### config.mk
export PLATFORM = ihp-sg13g2
export DESIGN_NAME = id_ex_stage
export DESIGN_NICKNAME = d
export VERILOG_FILES = /design/src/rtl/core_pkg.sv /design/src/rtl/hazard_detect.sv /design/src/rtl/id_ex_stage.sv
export SDC_FILE = /design/constraint.sdc
export NUM_CORES = 1
export LEC_CHECK = 0
export BUFFER_PORTS_ARGS = -buffer_cell sg13g2_buf_4
export CAP_MARGIN = 20
export CORE_ASPECT_RATIO = 0.75
export CORE_MARGIN = 22
export CORE_UTILIZATION = 40
export CTS_BUF_LIST = sg13g2_buf_16
export DETAILED_ROUTE_END_ITERATION = 12
export PLACE_DENSITY = 0.69
export SLEW_MARGIN = 20
export SYNTH_ARGS = -nofsm -noshare
export SYNTH_HDL_FRONTEND = slang
export SYNTH_SLANG_ARGS = --single-unit
### constraint.sdc
create_clock -name clock -period 2.3 [get_ports clock]
set_clock_uncertainty 0.15 [all_clocks]
set_input_delay 0.23 -clock clock [delete_from_list [all_inputs] [get_ports clock]]
set_output_delay 0.23 -clock clock [all_outputs]
set_load 0.02 [all_outputs]
### src/rtl/core_pkg.sv
// Shared core definitions: datapath widths and the layout of the opaque
// decoded control bundle carried from ID to EX.
package core_pkg;

    localparam int unsigned REG_IDX_W = 5;
    localparam int unsigned XLEN      = 32;
    localparam int unsigned CTRL_W    = 8;

    // Control bundle field layout: [3:0] alu op, [5:4] mem size, [7:6] branch type
    localparam int unsigned CTRL_ALU_OP_LSB   = 0;
    localparam int unsigned CTRL_ALU_OP_W     = 4;
    localparam int unsigned CTRL_MEM_SIZE_LSB = 4;
    localparam int unsigned CTRL_MEM_SIZE_W   = 2;
    localparam int unsigned CTRL_BR_TYPE_LSB  = 6;
    localparam int unsigned CTRL_BR_TYPE_W    = 2;

    typedef enum logic [1:0] {
        MEM_BYTE = 2'd0,
        MEM_HALF = 2'd1,
        MEM_WORD = 2'd2
    } mem_size_e;

    typedef enum logic [1:0] {
        BR_NONE = 2'd0,
        BR_COND = 2'd1,
        BR_JAL  = 2'd2,
        BR_JALR = 2'd3
    } br_type_e;

    // Extract the alu-op field from a control bundle of the default width
    function automatic logic [CTRL_ALU_OP_W-1:0] ctrl_alu_op(input logic [CTRL_W-1:0] ctrl);
        return ctrl[CTRL_ALU_OP_LSB +: CTRL_ALU_OP_W];
    endfunction

    // Extract the memory-size field from a control bundle of the default width
    function automatic mem_size_e ctrl_mem_size(input logic [CTRL_W-1:0] ctrl);
        return mem_size_e'(ctrl[CTRL_MEM_SIZE_LSB +: CTRL_MEM_SIZE_W]);
    endfunction

    // Extract the branch-type field from a control bundle of the default width
    function automatic br_type_e ctrl_br_type(input logic [CTRL_W-1:0] ctrl);
        return br_type_e'(ctrl[CTRL_BR_TYPE_LSB +: CTRL_BR_TYPE_W]);
    endfunction

endpackage

### src/rtl/hazard_detect.sv
// Load-use hazard detection between the instruction in ID and a load in ID/EX.
// Purely combinational so the EX forwarding logic can reuse it.
module hazard_detect
    import core_pkg::*;
(
    input  logic                 ex_valid,
    input  logic                 ex_is_load,
    input  logic [REG_IDX_W-1:0] ex_rd,
    input  logic                 id_valid,
    input  logic [REG_IDX_W-1:0] id_rs1,
    input  logic [REG_IDX_W-1:0] id_rs2,
    input  logic                 ex_flush,
    output logic                 hz,
    output logic                 stall_fd
);

    // A load in EX whose destination is read by ID needs one bubble; a flush
    // kills the ID instruction anyway, so it overrides the stall.
    always_comb begin
        hz       = 1'b0;
        stall_fd = 1'b0;
        if (ex_valid && ex_is_load && id_valid && (ex_rd != '0)
            && ((ex_rd == id_rs1) || (ex_rd == id_rs2))) begin
            hz = 1'b1;
        end
        stall_fd = hz & ~ex_flush;
    end

endmodule

### src/rtl/id_ex_stage.sv
// ID/EX pipeline register: captures register_file read data (with same-cycle
// write-back bypass) and decode fields, inserts a bubble on load-use hazards
// and flushes, and counts stall and flush cycles.
module id_ex_stage
    import core_pkg::*;
#(
    parameter int unsigned CTRL_W = core_pkg::CTRL_W,
    parameter int unsigned CNT_W  = 32
) (
    input  logic              clock,
    input  logic              reset_n,
    input  logic              id_valid,
    input  logic [31:0]       id_pc,
    input  logic [4:0]        id_rs1,
    input  logic [4:0]        id_rs2,
    input  logic [4:0]        id_rd,
    input  logic [31:0]       id_imm,
    input  logic [CTRL_W-1:0] id_ctrl,
    input  logic              id_reg_write,
    input  logic              id_is_load,
    input  logic [31:0]       rf_data_rs1,
    input  logic [31:0]       rf_data_rs2,
    input  logic [4:0]        wb_rd,
    input  logic [31:0]       wb_data,
    input  logic              wb_we,
    input  logic              ex_flush,
    output logic              stall_fd,
    output logic              ex_valid,
    output logic [31:0]       ex_pc,
    output logic [31:0]       ex_rs1_val,
    output logic [31:0]       ex_rs2_val,
    output logic [31:0]       ex_imm,
    output logic [CTRL_W-1:0] ex_ctrl,
    output logic [4:0]        ex_rs1,
    output logic [4:0]        ex_rs2,
    output logic [4:0]        ex_rd,
    output logic              ex_reg_write,
    output logic              ex_is_load,
    output logic [CNT_W-1:0]  stall_count,
    output logic [CNT_W-1:0]  flush_count
);

    logic            hz;
    logic            stall_raw;
    logic            bubble;
    logic [XLEN-1:0] rs1_val;
    logic [XLEN-1:0] rs2_val;

    hazard_detect u_hazard_detect (
        .ex_valid   (ex_valid),
        .ex_is_load (ex_is_load),
        .ex_rd      (ex_rd),
        .id_valid   (id_valid),
        .id_rs1     (id_rs1),
        .id_rs2     (id_rs2),
        .ex_flush   (ex_flush),
        .hz         (hz),
        .stall_fd   (stall_raw)
    );

    // Stall request to IF/ID; held low while the core is in reset
    always_comb begin
        stall_fd = stall_raw & reset_n;
        bubble   = ex_flush | stall_raw;
    end

    // Operand select: x0 reads zero, otherwise the value being written back
    // this cycle wins over the (not yet updated) register_file read data
    always_comb begin
        rs1_val = rf_data_rs1;
        rs2_val = rf_data_rs2;
        if (id_rs1 == '0) begin
            rs1_val = '0;
        end else if (wb_we && (wb_rd == id_rs1)) begin
            rs1_val = wb_data;
        end
        if (id_rs2 == '0) begin
            rs2_val = '0;
        end else if (wb_we && (wb_rd == id_rs2)) begin
            rs2_val = wb_data;
        end
    end

    // Pipeline register: flush or stall loads a fully cleared bubble, otherwise capture ID
    always_ff @(posedge clock or negedge reset_n) begin
        if (!reset_n) begin
            ex_valid     <= 1'b0;
            ex_pc        <= '0;
            ex_rs1_val   <= '0;
            ex_rs2_val   <= '0;
            ex_imm       <= '0;
            ex_ctrl      <= '0;
            ex_rs1       <= '0;
            ex_rs2       <= '0;
            ex_rd        <= '0;
            ex_reg_write <= 1'b0;
            ex_is_load   <= 1'b0;
        end else if (bubble) begin
            ex_valid     <= 1'b0;
            ex_pc        <= '0;
            ex_rs1_val   <= '0;
            ex_rs2_val   <= '0;
            ex_imm       <= '0;
            ex_ctrl      <= '0;
            ex_rs1       <= '0;
            ex_rs2       <= '0;
            ex_rd        <= '0;
            ex_reg_write <= 1'b0;
            ex_is_load   <= 1'b0;
        end else begin
            ex_valid     <= id_valid;
            ex_pc        <= id_pc;
            ex_rs1_val   <= rs1_val;
            ex_rs2_val   <= rs2_val;
            ex_imm       <= id_imm;
            ex_ctrl      <= id_ctrl;
            ex_rs1       <= id_rs1;
            ex_rs2       <= id_rs2;
            ex_rd        <= id_rd;
            ex_reg_write <= id_reg_write & id_valid & (id_rd != '0);
            ex_is_load   <= id_is_load & id_valid;
        end
    end

    // Event counters, free-running and wrapping
    always_ff @(posedge clock or negedge reset_n) begin
        if (!reset_n) begin
            stall_count <= '0;
            flush_count <= '0;
        end else begin
            stall_count <= stall_count + CNT_W'(stall_fd);
            flush_count <= flush_count + CNT_W'(ex_flush);
        end
    end

endmodule

### ihp-sg13g2_excerpts/config.mk
# From ihp-sg13g2/config.mk (excerpt)
# A value set with ?= is a default, which the design's own settings replace.
export DONT_USE_CELLS += \
sg13g2_lgcp_1 \
sg13g2_sighold \
sg13g2_slgcp_1 \
sg13g2_dfrbp_2
export IO_PLACER_V ?= Metal2
export IO_PLACER_H ?= Metal3
export MIN_ROUTING_LAYER    ?= Metal2
export MAX_ROUTING_LAYER    ?= Metal5
### ihp-sg13g2_excerpts/tech.lef
# From ihp-sg13g2/lef/sg13g2_tech.lef (excerpt)
LAYER Metal1
  TYPE ROUTING ;
  DIRECTION HORIZONTAL ;
  PITCH 0.42 ;
  WIDTH 0.16 ;
END Metal1
LAYER Metal2
  TYPE ROUTING ;
  DIRECTION VERTICAL ;
  PITCH 0.48 ;
  WIDTH 0.20 ;
END Metal2
LAYER Metal3
  TYPE ROUTING ;
  DIRECTION HORIZONTAL ;
  PITCH 0.42 ;
  WIDTH 0.20 ;
END Metal3
LAYER Metal4
  TYPE ROUTING ;
  DIRECTION VERTICAL ;
  PITCH 0.48 ;
  WIDTH 0.20 ;
END Metal4
LAYER Metal5
  TYPE ROUTING ;
  DIRECTION HORIZONTAL ;
  PITCH 0.42 ;
  WIDTH 0.20 ;
END Metal5
# From ihp-sg13g2/lef/sg13g2_stdcell.lef (excerpt)
SITE CoreSite
  CLASS CORE ;
  SIZE 0.48 BY 3.78 ;
END CoreSite
### ihp-sg13g2_excerpts/setRC.tcl
# From ihp-sg13g2/setRC.tcl (excerpt)
# Resistance in kohm and capacitance in pF, per um of wire. Final timing uses extracted values instead.
set_layer_rc -layer Metal2 -resistance 2.53519E-03 -capacitance 1.69121E-04
set_layer_rc -layer Metal3 -resistance 1.54329E-03 -capacitance 1.82832E-04
set_layer_rc -layer Metal4 -resistance 6.31424E-04 -capacitance 1.66454E-04
set_layer_rc -layer Metal5 -resistance 6.84051E-04 -capacitance 8.57431E-05
set_wire_rc -signal -resistance 2.07259E-03 -capacitance 1.73072E-04
set_wire_rc -clock -resistance 2.48603E-03 -capacitance 1.44812E-04
### ihp-sg13g2_excerpts/cells.lib
/* An excerpt, not the whole library; the values are those that the flow read. Cells: for some kinds
   of gate, the type with the most instances after synthesis (run 1). Some cells of the worst setup
   path after synthesis (run 1) are included. Some of that path's arcs have their delay table, with
   only the index points near the path's slews and loads. Where several tables fit an arc's edges,
   the slowest sets its delay; tables that set no delay on this path are left out. The other tables
   are samples, cut to their first index points. Everything else is left out. */
/* ihp-sg13g2/lib/sg13g2_stdcell_typ_1p20V_25C.lib */
library (sg13g2_stdcell_typ_1p20V_25C) {
  delay_model : table_lookup;
  capacitive_load_unit (1,pf);
  leakage_power_unit : "1pW";
  time_unit : "1ns";
  voltage_unit : "1V";
  nom_temperature : 25;
  nom_voltage : 1.2;
  operating_conditions (sg13g2_stdcell_typ_1p20V_25C) {
    process : 1;
    temperature : 25;
    voltage : 1.2;
  }
  power_lut_template (POWER_7x7ds1) {
    variable_1 : input_transition_time;
    variable_2 : total_output_net_capacitance;
  }
  lu_table_template (TIMING_DELAY_7x7ds1) {
    variable_1 : input_net_transition;
    variable_2 : total_output_net_capacitance;
  }
  power_lut_template (passive_POWER_7x1ds1) {
    variable_1 : input_transition_time;
  }
  cell (sg13g2_and4_1) {
    area : 14.5152;
    pin (X) {
      direction : "output";
      function : "(A*B*C*D)";
      timing () {
        related_pin : "D";
        timing_sense : positive_unate;
        timing_type : combinational;
        cell_rise (TIMING_DELAY_7x7ds1) {
          index_1 ("0.174, 0.3294");
          index_2 ("0.001, 0.0234, 0.039");
          values ( \
            "0.188147, 0.272422, 0.317811", \
            "0.219707, 0.306693, 0.352879" \
          );
        }
      }
    }
    pin (A) {
      direction : "input";
      capacitance : 0.00236977;
    }
    pin (B) {
      direction : "input";
      capacitance : 0.00249579;
    }
    pin (C) {
      direction : "input";
      capacitance : 0.00249119;
    }
    pin (D) {
      direction : "input";
      capacitance : 0.00249915;
    }
  }
  cell (sg13g2_buf_8) {
    area : 23.5872;
    pin (X) {
      direction : "output";
      function : "A";
      timing () {
        related_pin : "A";
        timing_sense : positive_unate;
        timing_type : combinational;
        cell_rise (TIMING_DELAY_7x7ds1) {
          index_1 ("0.0186, 0.0966");
          index_2 ("0.001, 0.1872");
          values ( \
            "0.0558704, 0.128711", \
            "0.0936785, 0.167695" \
          );
        }
      }
    }
    pin (A) {
      direction : "input";
      capacitance : 0.00856578;
    }
  }
  cell (sg13g2_dfrbpq_1) {
    area : 48.9888;
    cell_leakage_power : 510.516;
    pin (Q) {
      direction : "output";
      function : "IQ";
      timing () {
        related_pin : "CLK";
        timing_sense : non_unate;
        timing_type : rising_edge;
        cell_rise (TIMING_DELAY_7x7ds1) {
          index_1 ("0.0186, 0.0966");
          index_2 ("0.0234, 0.039, 0.0648");
          values ( \
            "0.221556, 0.264872, 0.336742", \
            "0.259702, 0.303134, 0.374646" \
          );
        }
      }
    }
    pin (CLK) {
      direction : "input";
      capacitance : 0.00276968;
      internal_power () {
        rise_power (passive_POWER_7x1ds1) {
          index_1 ("0.0186, 0.0966, 0.174");
          values ( \
            "0.0110468, 0.0106605, 0.0106869" \
          );
        }
      }
    }
    pin (D) {
      direction : "input";
      capacitance : 0.00141962;
    }
    pin (RESET_B) {
      direction : "input";
      capacitance : 0.00508666;
    }
    ff (IQ,IQN) {
      clear : "RESET_B'";
      clocked_on : "CLK";
      next_state : "D";
    }
  }
  cell (sg13g2_inv_1) {
    area : 5.4432;
    cell_leakage_power : 63.0032;
    pin (Y) {
      direction : "output";
      function : "!(A)";
    }
    pin (A) {
      direction : "input";
      capacitance : 0.00286745;
    }
  }
  cell (sg13g2_nand2_1) {
    area : 7.2576;
    cell_leakage_power : 81.2456;
    pin (Y) {
      direction : "output";
      function : "!(A*B)";
    }
    pin (A) {
      direction : "input";
      capacitance : 0.00288593;
    }
    pin (B) {
      direction : "input";
      capacitance : 0.00297812;
    }
  }
  cell (sg13g2_nand4_1) {
    area : 10.8864;
    pin (Y) {
      direction : "output";
      function : "!(A*B*C*D)";
      timing () {
        related_pin : "D";
        timing_sense : negative_unate;
        timing_type : combinational;
        cell_fall (TIMING_DELAY_7x7ds1) {
          index_1 ("0.0186, 0.0966");
          index_2 ("0.001, 0.0234");
          values ( \
            "0.0829563, 0.26089", \
            "0.108794, 0.289985" \
          );
        }
      }
    }
    pin (A) {
      direction : "input";
      capacitance : 0.00287103;
    }
    pin (B) {
      direction : "input";
      capacitance : 0.00301034;
    }
    pin (C) {
      direction : "input";
      capacitance : 0.00302907;
    }
    pin (D) {
      direction : "input";
      capacitance : 0.00299934;
    }
  }
  cell (sg13g2_nor2_1) {
    area : 7.2576;
    cell_leakage_power : 82.9235;
    pin (Y) {
      direction : "output";
      function : "!(A+B)";
      internal_power () {
        related_pin : "B";
        rise_power (POWER_7x7ds1) {
          index_1 ("0.0186, 0.0966");
          index_2 ("0.001, 0.0234, 0.039");
          values ( \
            "0.00214703, 0.00254861, 0.00255102", \
            "0.00206685, 0.00230515, 0.00233929" \
          );
        }
      }
    }
    pin (A) {
      direction : "input";
      capacitance : 0.00304068;
    }
    pin (B) {
      direction : "input";
      capacitance : 0.00291906;
    }
  }
  cell (sg13g2_nor4_2) {
    area : 21.7728;
    pin (Y) {
      direction : "output";
      function : "!(A+B+C+D)";
      timing () {
        related_pin : "C";
        timing_sense : negative_unate;
        timing_type : combinational;
        cell_rise (TIMING_DELAY_7x7ds1) {
          index_1 ("0.174, 0.3294, 0.6408");
          index_2 ("0.001, 0.0468");
          values ( \
            "0.13108, 0.416917", \
            "0.153907, 0.466131", \
            "0.184139, 0.555214" \
          );
        }
      }
    }
    pin (A) {
      direction : "input";
      capacitance : 0.00575888;
    }
    pin (B) {
      direction : "input";
      capacitance : 0.00571716;
    }
    pin (C) {
      direction : "input";
      capacitance : 0.00567206;
    }
    pin (D) {
      direction : "input";
      capacitance : 0.00553397;
    }
  }
  cell (sg13g2_xnor2_1) {
    area : 14.5152;
    pin (Y) {
      direction : "output";
      function : "!(A^B)";
      timing () {
        related_pin : "B";
        timing_sense : positive_unate;
        timing_type : combinational;
        when : "A";
        cell_fall (TIMING_DELAY_7x7ds1) {
          index_1 ("0.0186, 0.0966, 0.174");
          index_2 ("0.001, 0.0234, 0.039");
          values ( \
            "0.0719399, 0.16319, 0.226812", \
            "0.103958, 0.197621, 0.261463", \
            "0.124748, 0.219568, 0.283388" \
          );
        }
      }
    }
    pin (A) {
      direction : "input";
      capacitance : 0.00562179;
    }
    pin (B) {
      direction : "input";
      capacitance : 0.00508831;
    }
  }
}
### After elaboration in Yosys (flattened, before gate mapping)

Cells that the tools add are included.

| word-level totals | value |
|---|---|
| input bits | 195 |
| output and inout port bits | 219 |
| register bits after elaboration | 218 |
| logic and storage cells | 53 |

| operators by class | value |
|---|---|
| add/sub/neg operators | 2 |
| muxes and demuxes | 16 |
| equal/unequal tests | 4 |
| bitwise logic cells | 7 |
| reductions and logical operators | 11 |

Operators with widths:

| cell | number |
|---|---|
| two-way mux 32 bit | 8 |
| adder 32 x 1 -> 32 bit | 2 |
| equality test 5 bit | 4 |
| two-way mux 5 bit | 3 |
| logical NOT 5 bit | 2 |
| nonzero test 5 bit | 2 |
| two-way mux 8 bit | 1 |
| logical AND 1 bit | 6 |
| AND 1 bit | 5 |
| two-way mux 1 bit | 4 |
| logical OR 1 bit | 1 |
| NOT 1 bit | 1 |
| bitwise OR 1 bit | 1 |

### Longest topological paths before layout

Gate-level depths: netlist (run 1).

| depth | value |
|---|---|
| depth after elaboration | 8 |
| mapped depth | 11 |
| gate-level depth less buffers | 5 |

### Modules after synthesis

Synthesis (run 1) repeated with hierarchy kept, for this count alone.

| unflattened totals | value |
|---|---|
| cell total of the unflattened synthesis | 791 |
| area, all modules | 16315.0 um2 |

By module, submodules not included:

| module | area each (um2) | times used | seq. area each (um2) | cells each |
|---|---|---|---|---|
| id_ex_stage | 16052.0 | 1 | 10679.6 | 771 |
| hazard_detect | 263.1 | 1 | 0.0 | 20 |

### Least setup slack after synthesis (run 1)

No wires, ideal clock.

| timing | value |
|---|---|
| kind | flip-flop to flip-flop |
| start | register flush_count[0] |
| end | register flush_count[19] |
| data arrival time | 1.268 ns |
| required time | 2.025 ns |
| slack | 0.757 ns |
| clock period less this slack | 1.543 ns |
| setup time | 0.125 ns |
| path buffers | 1 |
| cell stages (with the launch flop) | 7 |
| path through | dfrbpq_1 -> nand4_1 -> nor4_2 -> and4_1 -> buf_8 -> nand4_1 -> xnor2_1 |

| on the way | value |
|---|---|
| longest elaborated chain between the ends | 1 |

Ends and longest elaborated chain:

| item | line | source |
|---|---|---|
| from (decl) | id_ex_stage.sv:40 | `output logic [CNT_W-1:0] flush_count` |
| from (signal assigned) | id_ex_stage.sv:132 | `flush_count <= flush_count + CNT_W'(ex_flush);` |
| adder 32 x 1 -> 32 bit | id_ex_stage.sv:132 |  |

Every way passes these cells.

### Worst setup path after layout (run 1)

| timing | value |
|---|---|
| start | input id_rs1[1] |
| end | register ex_rs1_val[26] |

| on the way | value |
|---|---|
| longest elaborated chain between the ends | 7 |
| elaborated cells between the ends (all ways) | 12 |
| classes of those cells | eq/ne (2); mux (4); bitwise (2); reduce/logical (4) |

Ends and longest elaborated chain:

| item | line | source |
|---|---|---|
| from (decl) | id_ex_stage.sv:14 | `input logic [4:0] id_rs1,` |
| equality test 5 bit | hazard_detect.sv:23 | `&& ((ex_rd == id_rs1) \|\| (ex_rd == id_rs2))) begin` |
| logical OR 1 bit | hazard_detect.sv:23 |  |
| logical AND 1 bit | hazard_detect.sv:23 |  |
| two-way mux 1 bit | hazard_detect.sv:22 | `if (ex_valid && ex_is_load && id_valid && (ex_rd != '0)` |
| AND 1 bit | hazard_detect.sv:26 | `stall_fd = hz & ~ex_flush;` |
| bitwise OR 1 bit | id_ex_stage.sv:64 | `bubble = ex_flush \| stall_raw;` |
| two-way mux 32 bit (*) | id_ex_stage.sv:98 | `end else if (bubble) begin` |
| to (signal assigned) | id_ex_stage.sv:113 | `ex_rs1_val <= rs1_val;` |
| to (decl) | id_ex_stage.sv:30 | `output logic [31:0] ex_rs1_val,` |

Every way passes the cells marked *; elsewhere a longest branch is shown, timed or not.

### Use of the excerpt's cells after synthesis (run 1)

Cells by type:

| cell type | number | area (um2) |
|---|---|---|
| dfrbpq_1 | 218 | 10679.6 |
| inv_1 | 102 | 555.2 |
| nor2_1 | 93 | 675.0 |
| nand2_1 | 84 | 609.6 |
| xnor2_1 | 34 | 493.5 |
| nand4_1 | 12 | 130.6 |
| and4_1 | 9 | 130.6 |
| buf_8 | 2 | 47.2 |
| nor4_2 | 2 | 43.5 |
| types not in the excerpt (20) | 314 | 3229.6 |
| all cells | 870 | 16594.5 |

### Cell delays on the worst setup path before layout (run 1)

No wires, ideal clock.

| start of the path | value |
|---|---|
| kind | flip-flop to flip-flop |
| clock arrival at the launching flip-flop | 0.0000 ns |

Arcs:

| cell type | arc | edges | input transition (ns) | fanout | output load (pF) | cell delay (ns) | arrival at the output (ns) |
|---|---|---|---|---|---|---|---|
| dfrbpq_1 | CLK -> Q | rise -> rise | 0.0000 | 5 | 0.0345 | 0.2434 | 0.2434 |
| nand4_1 | B -> Y | rise -> fall | 0.1477 | 4 | 0.0193 | 0.2661 | 0.5094 |
| nor4_2 | C -> Y | fall -> rise | 0.2474 | 4 | 0.0128 | 0.2189 | 0.7283 |
| and4_1 | D -> X | rise -> rise | 0.1893 | 1 | 0.0087 | 0.2204 | 0.9486 |
| buf_8 | A -> X | rise -> rise | 0.0621 | 10 | 0.0330 | 0.0896 | 1.0382 |
| nand4_1 | D -> Y | rise -> fall | 0.0317 | 1 | 0.0051 | 0.1197 | 1.1580 |
| xnor2_1 | B -> Y | fall -> fall | 0.1128 | 1 | 0.0014 | 0.1101 | 1.2680 |

| at the end point | value |
|---|---|
| data arrival time | 1.2680 ns |
| required time | 2.0253 ns |
| slack | 0.7572 ns |

==> flow_summary.json, run 1 <==
{
  "crit_end": "ex_rs1_val[26]",
  "setup_viol": 0,
  "antenna_found_initial": 0,
  "detail-route-antenna-nets": 0,
  "timing.rr.start": "ex_rd[3]",
  "grt_pass1_wl_mm": 72.3,
  "clockRootBuffer": "buf_16",
  "h-tree-depth": 2,
  "multi_input_comb_area_sq_um": 4880,
  "netlist_area_sq_um": 16600,
  "drt-total-wl_mm": 50.5,
  "grt_max_degree": 9,
  "ys_warn_count": 1,
  "fin_tns_setup_ns": 0,
  "end_kind": "register",
  "vias": 8247,
  "p_total_w": 0.00976,
  "p_sw_w": 0.00166,
  "setup_ws_ns": 0.0998,
  "final_util_pct": 66.6,
  "status": "completed",
  "seq_area_sq_um": 10700,
  "dr_wl_metal3_mm": 22.2,
  "drv_cap": 0,
  "chipWidth_um": 279,
  "drv_slew": 0,
  "clk_pin_slew_ns": 0.02,
  "critPathSlowestCell": "dlygate4sd3_1",
  "post-place-cells": 1337,
  "fin_cells": 1541,
  "grt_overflow": 0,
  "rsz0062_at_grt": "no",
  "drive_above_1_share_pct": 29.9,
  "synth_most_common_cell": "dfrbpq_1",
  "ys_seq_area_share_pct": 64.4,
  "worstHoldStart": "rf_data_rs1[6]",
  "p_leak_nw": 1140,
  "hold_viol_final": 0,
  "clock_path_buffers": 3,
  "cts_buffers": 33,
  "drt_iter0_drc": 395,
  "crit_chain": "dlygate4sd3_1 -> buf_4 -> xor2_1 -> nor4_1 -> and3_1 -> buf_1 -> buf_1 -> nand2_1 -> a21oi_1 -> dlygate4sd3_1",
  "dp_hpwl_mm": 37.7,
  "p_per_area_nw_per_um2": 359,
  "rows": 46,
  "cpPeakStageDelay_ns": 0.38,
  "wl_metal4_mm": 1.19,
  "rr_worst_depth": 9,
  "well_tap_count": 0,
  "worstSetupStartpoint": "id_rs1[1]",
  "max_slew.worst_pin.slew_ns": 0.368,
  "portBuffers": 413,
  "p_seq_share_pct": 55.6,
  "cp_num_buf_inv": 5,
  "p_comb_share_pct": 11.1,
  "ir_worst_vdd_uv": 7550,
  "grt_util_all_layers_pct": 10.5,
  "core_area_sq_um": 40800,
  "drc": 0,
  "die_h_um": 220,
  "path_depth": 10,
  "period_minus_slack_ns": 2.20,
  "fanout_violations": 0,
  "initial_core_util_pct": 40.7,
  "critical_path_class": "input port to register",
  "cp-start-kind": "input port",
  "finalNetCount": 1737,
  "syn_to_final_growth_pct": 63.9,
  "cp_max_fo": 8,
  "clkPwrFrac_pct": 33.3,
  "cts_tree": "done",
  "arrival_ns": 2.18,
  "fin_crit_sh_pct": 95.7,
  "max_freq_mhz": 455,
  "grt_pass1_vias": 8645,
  "syn_inst": 870,
  "pre_cts_ws_ns": 0.356,
  "antennaDiodeCount": 0,
  "ys_top_cells_by_area": "dfrbpq_1 (64%), xor2_1 (4.4%), nor2_1 (4.1%)",
  "hp-class": "input port to register",
  "wl_per_cell_um": 32.8,
  "first_pass_iters": 4,
  "netSwitchingFraction_pct": 17.0,
  "cts.sinks": 218,
  "slew_headroom_pct": 85.3,
  "avgSynthCellArea_sq_um": 19.1,
  "post_drt_via_cell_ratio": 5.35,
  "reg2reg_to": "ex_rs1_val[19]",
  "r2r_setup_slack_ns": 0.38,
  "ioPinCount": 414,
  "synth.ff_latch_count": 218,
  "clkLatencyLatePin_ns": 0.24,
  "synth_cell_types": 29,
  "wl_metal2_mm": 27.0,
  "synth.top_cell.area_share_pct": 64.4,
  "path_delay_family": "buffers and inverters",
  "ys.flop_type": "dfrbpq_1",
  "required_ns": 2.28,
  "yosysTopAreaCell": "dfrbpq_1",
  "p_int_w": 0.00810,
  "die_area_sq_um": 61500,
  "fillers": 1816,
  "ys_top_cells_by_count": "dfrbpq_1 (218), inv_1 (102), nor2_1 (93)",
  "synth_fp_nets": 1065,
  "place.gp.congestion": 0.629
}
through the flow:
step	area, sq um	hold slack, ns
after floorplan	16600	0.164
after global placement	22900	0.125
after detailed placement	22900	0.126
after CTS	27200	0.000239
after global routing	27200	0.00541
final	27200	0.0191
worst reg2reg max path, stage delays in order (launching register included):
cell and delay (ns):
dfrbpq_1 0.22, xor2_1 0.12, nor3_1 0.14, a22oi_1 0.19
o21ai_1 0.16, buf_4 0.16, buf_1 0.11, buf_2 0.13
a21oi_1 0.05, dlygate4sd3_1 0.38
power groups by stage:
stage | Sequential (W) | Clock (W) | Combinational, W
floorplan | 0.00556 | 0 | 0.000181
global placement | 0.00546 | 0 | 0.000871
detailed placement | 0.00546 | 0 | 0.000876
CTS | 0.00542 | 0.00327 | 0.00107
global route | 0.00544 | 0.00341 | 0.00115
finish | 0.00543 | 0.00325 | 0.00108
cell families (layout without fill, tap and decap cells):
group                  after synthesis  in the layout  synth area share, %
XOR/XNOR                            84             84                 7.35
AND/OR/NAND/NOR                    347            347                 18.2
AO/OA/AOI/OAI                       70             70                 3.84
flip-flops                         218            218                 64.4
buffers and inverters              151            822                 6.28
how the worst min path moves through the flow:
stage / to / slack [ns] / cells after the start
finish: ex_rs1_val[6] / 0.02 / 3
global route: ex_rs1_val[6] / 0.005 / 3
CTS: ex_rs1_val[16] / 0.0002 / 3
detailed placement: stall_count[31] / 0.13 / 1
global placement: flush_count[31] / 0.12 / 1
floorplan: ex_ctrl[7] / 0.16 / 2
cells in the final DEF, fill, tap and decap left out:
master         synthesis  final
a21oi_1               66     66
a22oi_1                1      1
and2_1                 7      7
and3_1                 7      6
and3_2                 0      1
and4_1                 9      9
and4_2                 1      1
buf_1                 25     97
buf_16                 1     34
buf_2                 17      5
buf_4                  4    414
dfrbpq_1             218    218
dlygate4sd3_1          0    170
inv_1                102    102
nand2_1               84     84
nand2b_1              66     66
nand2b_2               1      1
nand3_1               17     17
nand3b_1               1      1
nand4_1               12     12
nor2_1                93     93
nor2b_1                2      1
nor2b_2                0      1
nor3_1                15     14
nor3_2                 0      1
nor4_1                27     27
nor4_2                 2      2
o21ai_1                3      3
or2_1                  2      2
or3_1                  1      1
xnor2_1               34     34
xor2_1                50     50
area by class of cell:
cell class	count	area share, %
Timing Repair Buffer	686	35.1
Inverter	102	2.04
Multi-Input combinational cell	501	18.0
Sequential cell	218	39.3
Clock buffer	34	5.67
flip-flops by register name, indices dropped and copies added, names as in the netlist:
register / count
stall_count: 32
ex_ctrl: 8
ex_rd: 5
ex_is_load: 1
flush_count: 32
ex_pc: 32
ex_imm: 32
ex_rs2_val: 32
ex_rs2: 5
ex_rs1: 5
ex_reg_write: 1
ex_valid: 1
ex_rs1_val: 32
per-layer routing:
layer	vias up	track usage (%)	part of all wire (%)
Metal1	4270	-	-
Metal5	-	0	0.18
Metal2	3835	26.3	54
Metal3	135	16.4	44
Metal4	7	0.445	2.4
repair_timing:
item,4_1_cts,5_1_grt
resized for setup,0,6
hold buffers,169,1
endpoints found under the setup margin,0,19
endpoints found under the hold margin,143,1
setup buffers,0,0
Power figures use the tool's default switching activity.
==> run 2, diff against run 1 <==
==> constraint.sdc (replaced) <==
create_clock -name clock -period 2.82 [get_ports clock]
set_clock_uncertainty 0.15 [all_clocks]
set_input_delay 0.282 -clock clock [delete_from_list [all_inputs] [get_ports clock]]
set_output_delay 0.282 -clock clock [all_outputs]
set_load 0.02 [all_outputs]
==> flow_summary.json, run 2 (synthesized netlist as in run 1, its figures left out) <==
{
  "antenna_found_initial": 0,
  "grt_max_degree": 9,
  "cpMostUsedCell": "nor3_1",
  "vias": 7259,
  "h-tree-depth": 2,
  "postPlaceCellArea_sq_um": 22800,
  "finalNetCount": 1558,
  "p_int_w": 0.00648,
  "reg2reg_to": "ex_rs2_val[1]",
  "hold_buffers": 5,
  "period_minus_slack_ns": 2.05,
  "fin_cells": 1362,
  "arrival_ns": 1.61,
  "well_tap_count": 0,
  "die_h_um": 220,
  "wl_per_cell_um": 32.7,
  "r2r_setup_slack_ns": 0.86,
  "wl_metal4_um": 214,
  "first_pass_iters": 4,
  "max_slew.worst_pin.slew_ns": 0.565,
  "ioPinCount": 414,
  "grt_util_all_layers_pct": 9.26,
  "die_area_sq_um": 61500,
  "hold_viol_final": 0,
  "cpPeakStageDelay_ns": 0.27,
  "rr_worst_depth": 7,
  "fin_area_sq_um": 24400,
  "chipWidth_um": 279,
  "drv_slew": 0,
  "dp_hpwl_mm": 37.4,
  "p_seq_share_pct": 56.9,
  "syn_to_final_growth_pct": 47.0,
  "drt-total-wl_mm": 44.5,
  "end_kind": "primary output",
  "crit_end": "stall_fd",
  "fillers": 2032,
  "critPathSlowestCell": "a22oi_1",
  "max_freq_mhz": 489,
  "cp_max_fo": 8,
  "drc": 0,
  "detail-route-antenna-nets": 0,
  "portBuffers": 413,
  "grt_pass1_wl_mm": 63.3,
  "p_per_area_nw_per_um2": 319,
  "grt_overflow": 0,
  "fanout_violations": 0,
  "postCtsSetupRepairBufs": 0,
  "cts_tree": "done",
  "final_util_pct": 59.8,
  "cts.sinks": 218,
  "clkPwrFrac_pct": 34.0,
  "clk_pin_slew_ns": 0.02,
  "critical_path_class": "register to primary output",
  "clock_path_buffers": 3,
  "ir_worst_vdd_uv": 11100,
  "initial_core_util_pct": 40.7,
  "fin_tns_setup_ns": 0,
  "fin_crit_sh_pct": 72.5,
  "clkLatencyLatePin_ns": 0.24,
  "antennaDiodeCount": 0,
  "p_leak_nw": 1250,
  "clockRootBuffer": "buf_16",
  "timing.rr.start": "ex_rd[3]",
  "final_cell_mix": "buf_4 (413), dfrbpq_1 (218), inv_1 (102)",
  "drt_iter0_drc": 224,
  "rows": 46,
  "required_ns": 2.39,
  "cp-start-kind": "register",
  "core_area_sq_um": 40800,
  "crit_chain": "xor2_1 -> nor3_1 -> a22oi_1 -> buf_1 -> nor3_1 -> buf_4",
  "final_common_cell": "buf_4",
  "grt_pass1_vias": 7844,
  "hp-class": "input port to register",
  "slew_headroom_pct": 77.5,
  "setup_viol": 0,
  "netSwitchingFraction_pct": 16.7,
  "wl_metal2_mm": 22.8,
  "drv_cap": 0,
  "p_sw_w": 0.00130,
  "status": "completed",
  "place.gp.congestion": 0.625,
  "worstSetupStartpoint": "ex_rd[3]",
  "p_comb_share_pct": 9.1,
  "drive_above_1_share_pct": 33.9,
  "cts_resized": 0,
  "post-place-cells": 1323,
  "rsz0062_at_grt": "no",
  "cts_buffers": 33,
  "dr_wl_metal3_mm": 21.5,
  "post_drt_via_cell_ratio": 5.33
}
==> run 2: worst min path at each step <==
stage | start | to | slack [ns] | cells after the start
2_1_floorplan | stall_count[31] | stall_count[31] | 0.17 | 1
3_3_place_gp | stall_count[31] | stall_count[31] | 0.12 | 1
3_5_place_dp | stall_count[31] | stall_count[31] | 0.12 | 1
4_1_cts | id_pc[1] | ex_pc[1] | 0.0004 | 3
5_1_grt | id_ctrl[1] | ex_ctrl[1] | 0.007 | 3
6_report | id_imm[28] | ex_imm[28] | 0.03 | 3
==> run 2: layout make-up <==
| type | count | area (sq um) | share of cell area (%) |
|---|---|---|---|
| Sequential cell | 218 | 10700 | 43.8 |
| Timing Repair Buffer | 507 | 6740 | 27.6 |
| Multi-Input combinational cell | 501 | 4870 | 20.0 |
| Clock buffer | 34 | 1540 | 6.32 |
| Inverter | 102 | 555 | 2.28 |
==> run 2: stage by stage <==
| stage | worst slack [ns] | total power (W) | hold slack [ns] |
|---|---|---|---|
| after floorplan | 1.25 | 0.00469 | 0.166 |
| after global placement | 0.625 | 0.00515 | 0.122 |
| after detailed placement | 0.588 | 0.00516 | 0.124 |
| after CTS | 0.744 | 0.00783 | 0.000367 |
| after global routing | 0.609 | 0.00799 | 0.00657 |
| final | 0.774 | 0.00778 | 0.0341 |
==> run 2: power groups by stage <==
stage               combinational [W]  clock [W]  sequential, W
global placement             0.000704          0        0.00445
global route                 0.000762    0.00279        0.00443
detailed placement           0.000710          0        0.00445
floorplan                    0.000148          0        0.00454
finish                       0.000711    0.00265        0.00442
CTS                          0.000717    0.00269        0.00442
==> run 2: worst max-delay path: cells and delay by family (launching register included) <==
kind	cells	cell delay, ns
buffers and inverters	2	0.38
AND/OR/NAND/NOR	2	0.36
AO/OA/AOI/OAI	1	0.27
flip-flops	1	0.22
XOR/XNOR	1	0.13
==> run 2: per-layer routing <==
layer	up-vias	global-route usage, %	share of wire, %
Metal2	3326	21.6	51
Metal1	3889	-	-
Metal3	44	16.0	48
Metal5	-	0	0
Metal4	0	0	0.48
==> run 3, diff against run 2 <==
==> constraint.sdc (replaced) <==
create_clock -name clock -period 1.9 [get_ports clock]
set_clock_uncertainty 0.15 [all_clocks]
set_input_delay 0.19 -clock clock [delete_from_list [all_inputs] [get_ports clock]]
set_output_delay 0.19 -clock clock [all_outputs]
set_load 0.02 [all_outputs]
==> flow_summary.json, run 3 (synthesized netlist as in run 1, its figures left out) <==
{
  "status": "completed",
  "detail-route-antenna-nets": 0,
  "well_tap_count": 0,
  "pre_cts_ws_ns": 0.0979,
  "antenna_found_initial": 0,
  "grt_pass1_wl_mm": 75.6,
  "cp_max_fo": 8,
  "drv_cap": 0,
  "hold_ws_ns": 0.0346,
  "clkLatencyLatePin_ns": 0.24,
  "cts.sinks": 218,
  "fin_cells": 1565,
  "cp_num_buf_inv": 5,
  "ir_worst_vdd_uv": 7070,
  "fin_crit_sh_pct": 97.5,
  "fillers": 1718,
  "cp-start-kind": "input port",
  "clock_path_buffers": 3,
  "fanout_violations": 0,
  "drt-total-wl_mm": 52.3,
  "h-tree-depth": 2,
  "syn_to_final_growth_pct": 66.3,
  "initial_core_util_pct": 40.7,
  "grt_max_degree": 9,
  "p_total_w": 0.0119,
  "p_comb_share_pct": 11.4,
  "cts_buffers": 33,
  "max_slew.worst_pin.slew_ns": 0.317,
  "cpPeakStageDelay_ns": 0.39,
  "required_ns": 1.88,
  "max_freq_mhz": 540,
  "drive_above_1_share_pct": 29.7,
  "drv_slew": 0,
  "crit_chain": "dlygate4sd3_1 -> buf_4 -> xor2_1 -> nor2_1 -> a22oi_1 -> o21ai_1 -> buf_8 -> buf_4 -> a21oi_1 -> dlygate4sd3_1",
  "drt_iter0_drc": 453,
  "hp-class": "input port to register",
  "critical_path_class": "input port to register",
  "arrival_ns": 1.83,
  "place.gp.congestion": 0.624,
  "grt_util_all_layers_pct": 11.0,
  "grt_pass1_vias": 8985,
  "die_area_sq_um": 61500,
  "p_int_w": 0.00983,
  "die_h_um": 220,
  "period_minus_slack_ns": 1.85,
  "rows": 46,
  "slew_headroom_pct": 87.4,
  "dp_hpwl_mm": 37.2,
  "grt_overflow": 0,
  "finalNetCount": 1761,
  "antennaDiodeCount": 0,
  "netSwitchingFraction_pct": 17.1,
  "final_common_cell": "buf_4",
  "critPathSlowestCell": "dlygate4sd3_1",
  "wl_per_cell_um": 33.4,
  "hold_viol_final": 0,
  "clockRootBuffer": "buf_16",
  "fin_tns_setup_ns": 0,
  "first_pass_iters": 5,
  "clkPwrFrac_pct": 33.2,
  "setup_viol": 0,
  "cts_tree": "done",
  "vias": 8510,
  "setup_ws_ns": 0.0473,
  "path_delay_family": "buffers and inverters",
  "p_per_area_nw_per_um2": 430,
  "p_seq_share_pct": 55.3,
  "chipWidth_um": 279,
  "drc": 0,
  "post_drt_via_cell_ratio": 5.44,
  "ioPinCount": 414,
  "post-place-cells": 1337,
  "clk_pin_slew_ns": 0.03,
  "final_cell_mix": "buf_4 (414), dfrbpq_1 (218), dlygate4sd3_1 (187)",
  "p_sw_w": 0.00203,
  "p_leak_nw": 1140,
  "rsz0062_at_grt": "no",
  "end_kind": "register",
  "core_area_sq_um": 40800,
  "portBuffers": 413
}
-- run 3: final cells by class --
type	count	area, sq um	share of cell area (%)
Inverter	102	555	2.01
Sequential cell	218	10700	38.7
Clock buffer	34	1540	5.59
Multi-Input combinational cell	501	4880	17.7
Timing Repair Buffer	710	9940	36.0
-- run 3: repair_timing --
action | 4_1_cts | 5_1_grt
endpoints found under the setup margin | 1 | 9
setup buffers | 0 | 6
hold buffers | 188 | 0
endpoints found under the hold margin | 154 | 0
resized for setup | 1 | 6
pin swaps | 0 | 2
-- run 3: path summary, 6_finish.rpt --
kind / cells past startpoint / from / end / slack [ns]
setup / recovery: 10 / id_rs1[3] / ex_rs2_val[3] / 0.05
setup reg to reg: 8 / ex_rd[3] / ex_rs2_val[3] / 0.15
hold / removal: 4 / reset_n / stall_count[1] / 0.03
hold reg to reg: 1 / stall_count[31] / stall_count[31] / 0.13
max in group asynchronous: 6 / reset_n / ex_imm[18] / 0.49
min in group asynchronous: 2 / reset_n / stall_count[4] / 0.14
-- run 3: power by group through the flow --
stage / combinational [W] / clock [W] / sequential, W
6_report: 0.00135 / 0.00395 / 0.00657
5_1_grt: 0.00144 / 0.00415 / 0.00658
4_1_cts: 0.00133 / 0.00397 / 0.00656
3_5_place_dp: 0.00107 / 0 / 0.00661
3_3_place_gp: 0.00106 / 0 / 0.00660
2_1_floorplan: 0.000220 / 0 / 0.00673
-- run 3: metrics by stage --
step,instance area [sq um],utilization (%)
global route,27600,67.6
CTS,27500,67.5
finish,27600,67.6
global placement,22900,56.2
floorplan,16600,-
detailed placement,22900,56.2
-- run 3: layer usage --
| layer | vias up | routed length [um] | GRT usage (%) |
|---|---|---|---|
| Metal5 | - | 0 | 0 |
| Metal4 | 0 | 1340 | 0.495 |
| Metal3 | 148 | 22500 | 16.7 |
| Metal2 | 4049 | 28400 | 28.1 |
| Metal1 | 4313 | - | - |
-- run 3: worst register-to-register path, stage by stage (launching register included) --
cell and delay (ns):
dfrbpq_1 0.22, xor2_1 0.13, nor3_1 0.12, a22oi_1 0.17, o21ai_1 0.18, buf_8 0.13
buf_4 0.11, a21oi_1 0.04, dlygate4sd3_1 0.39
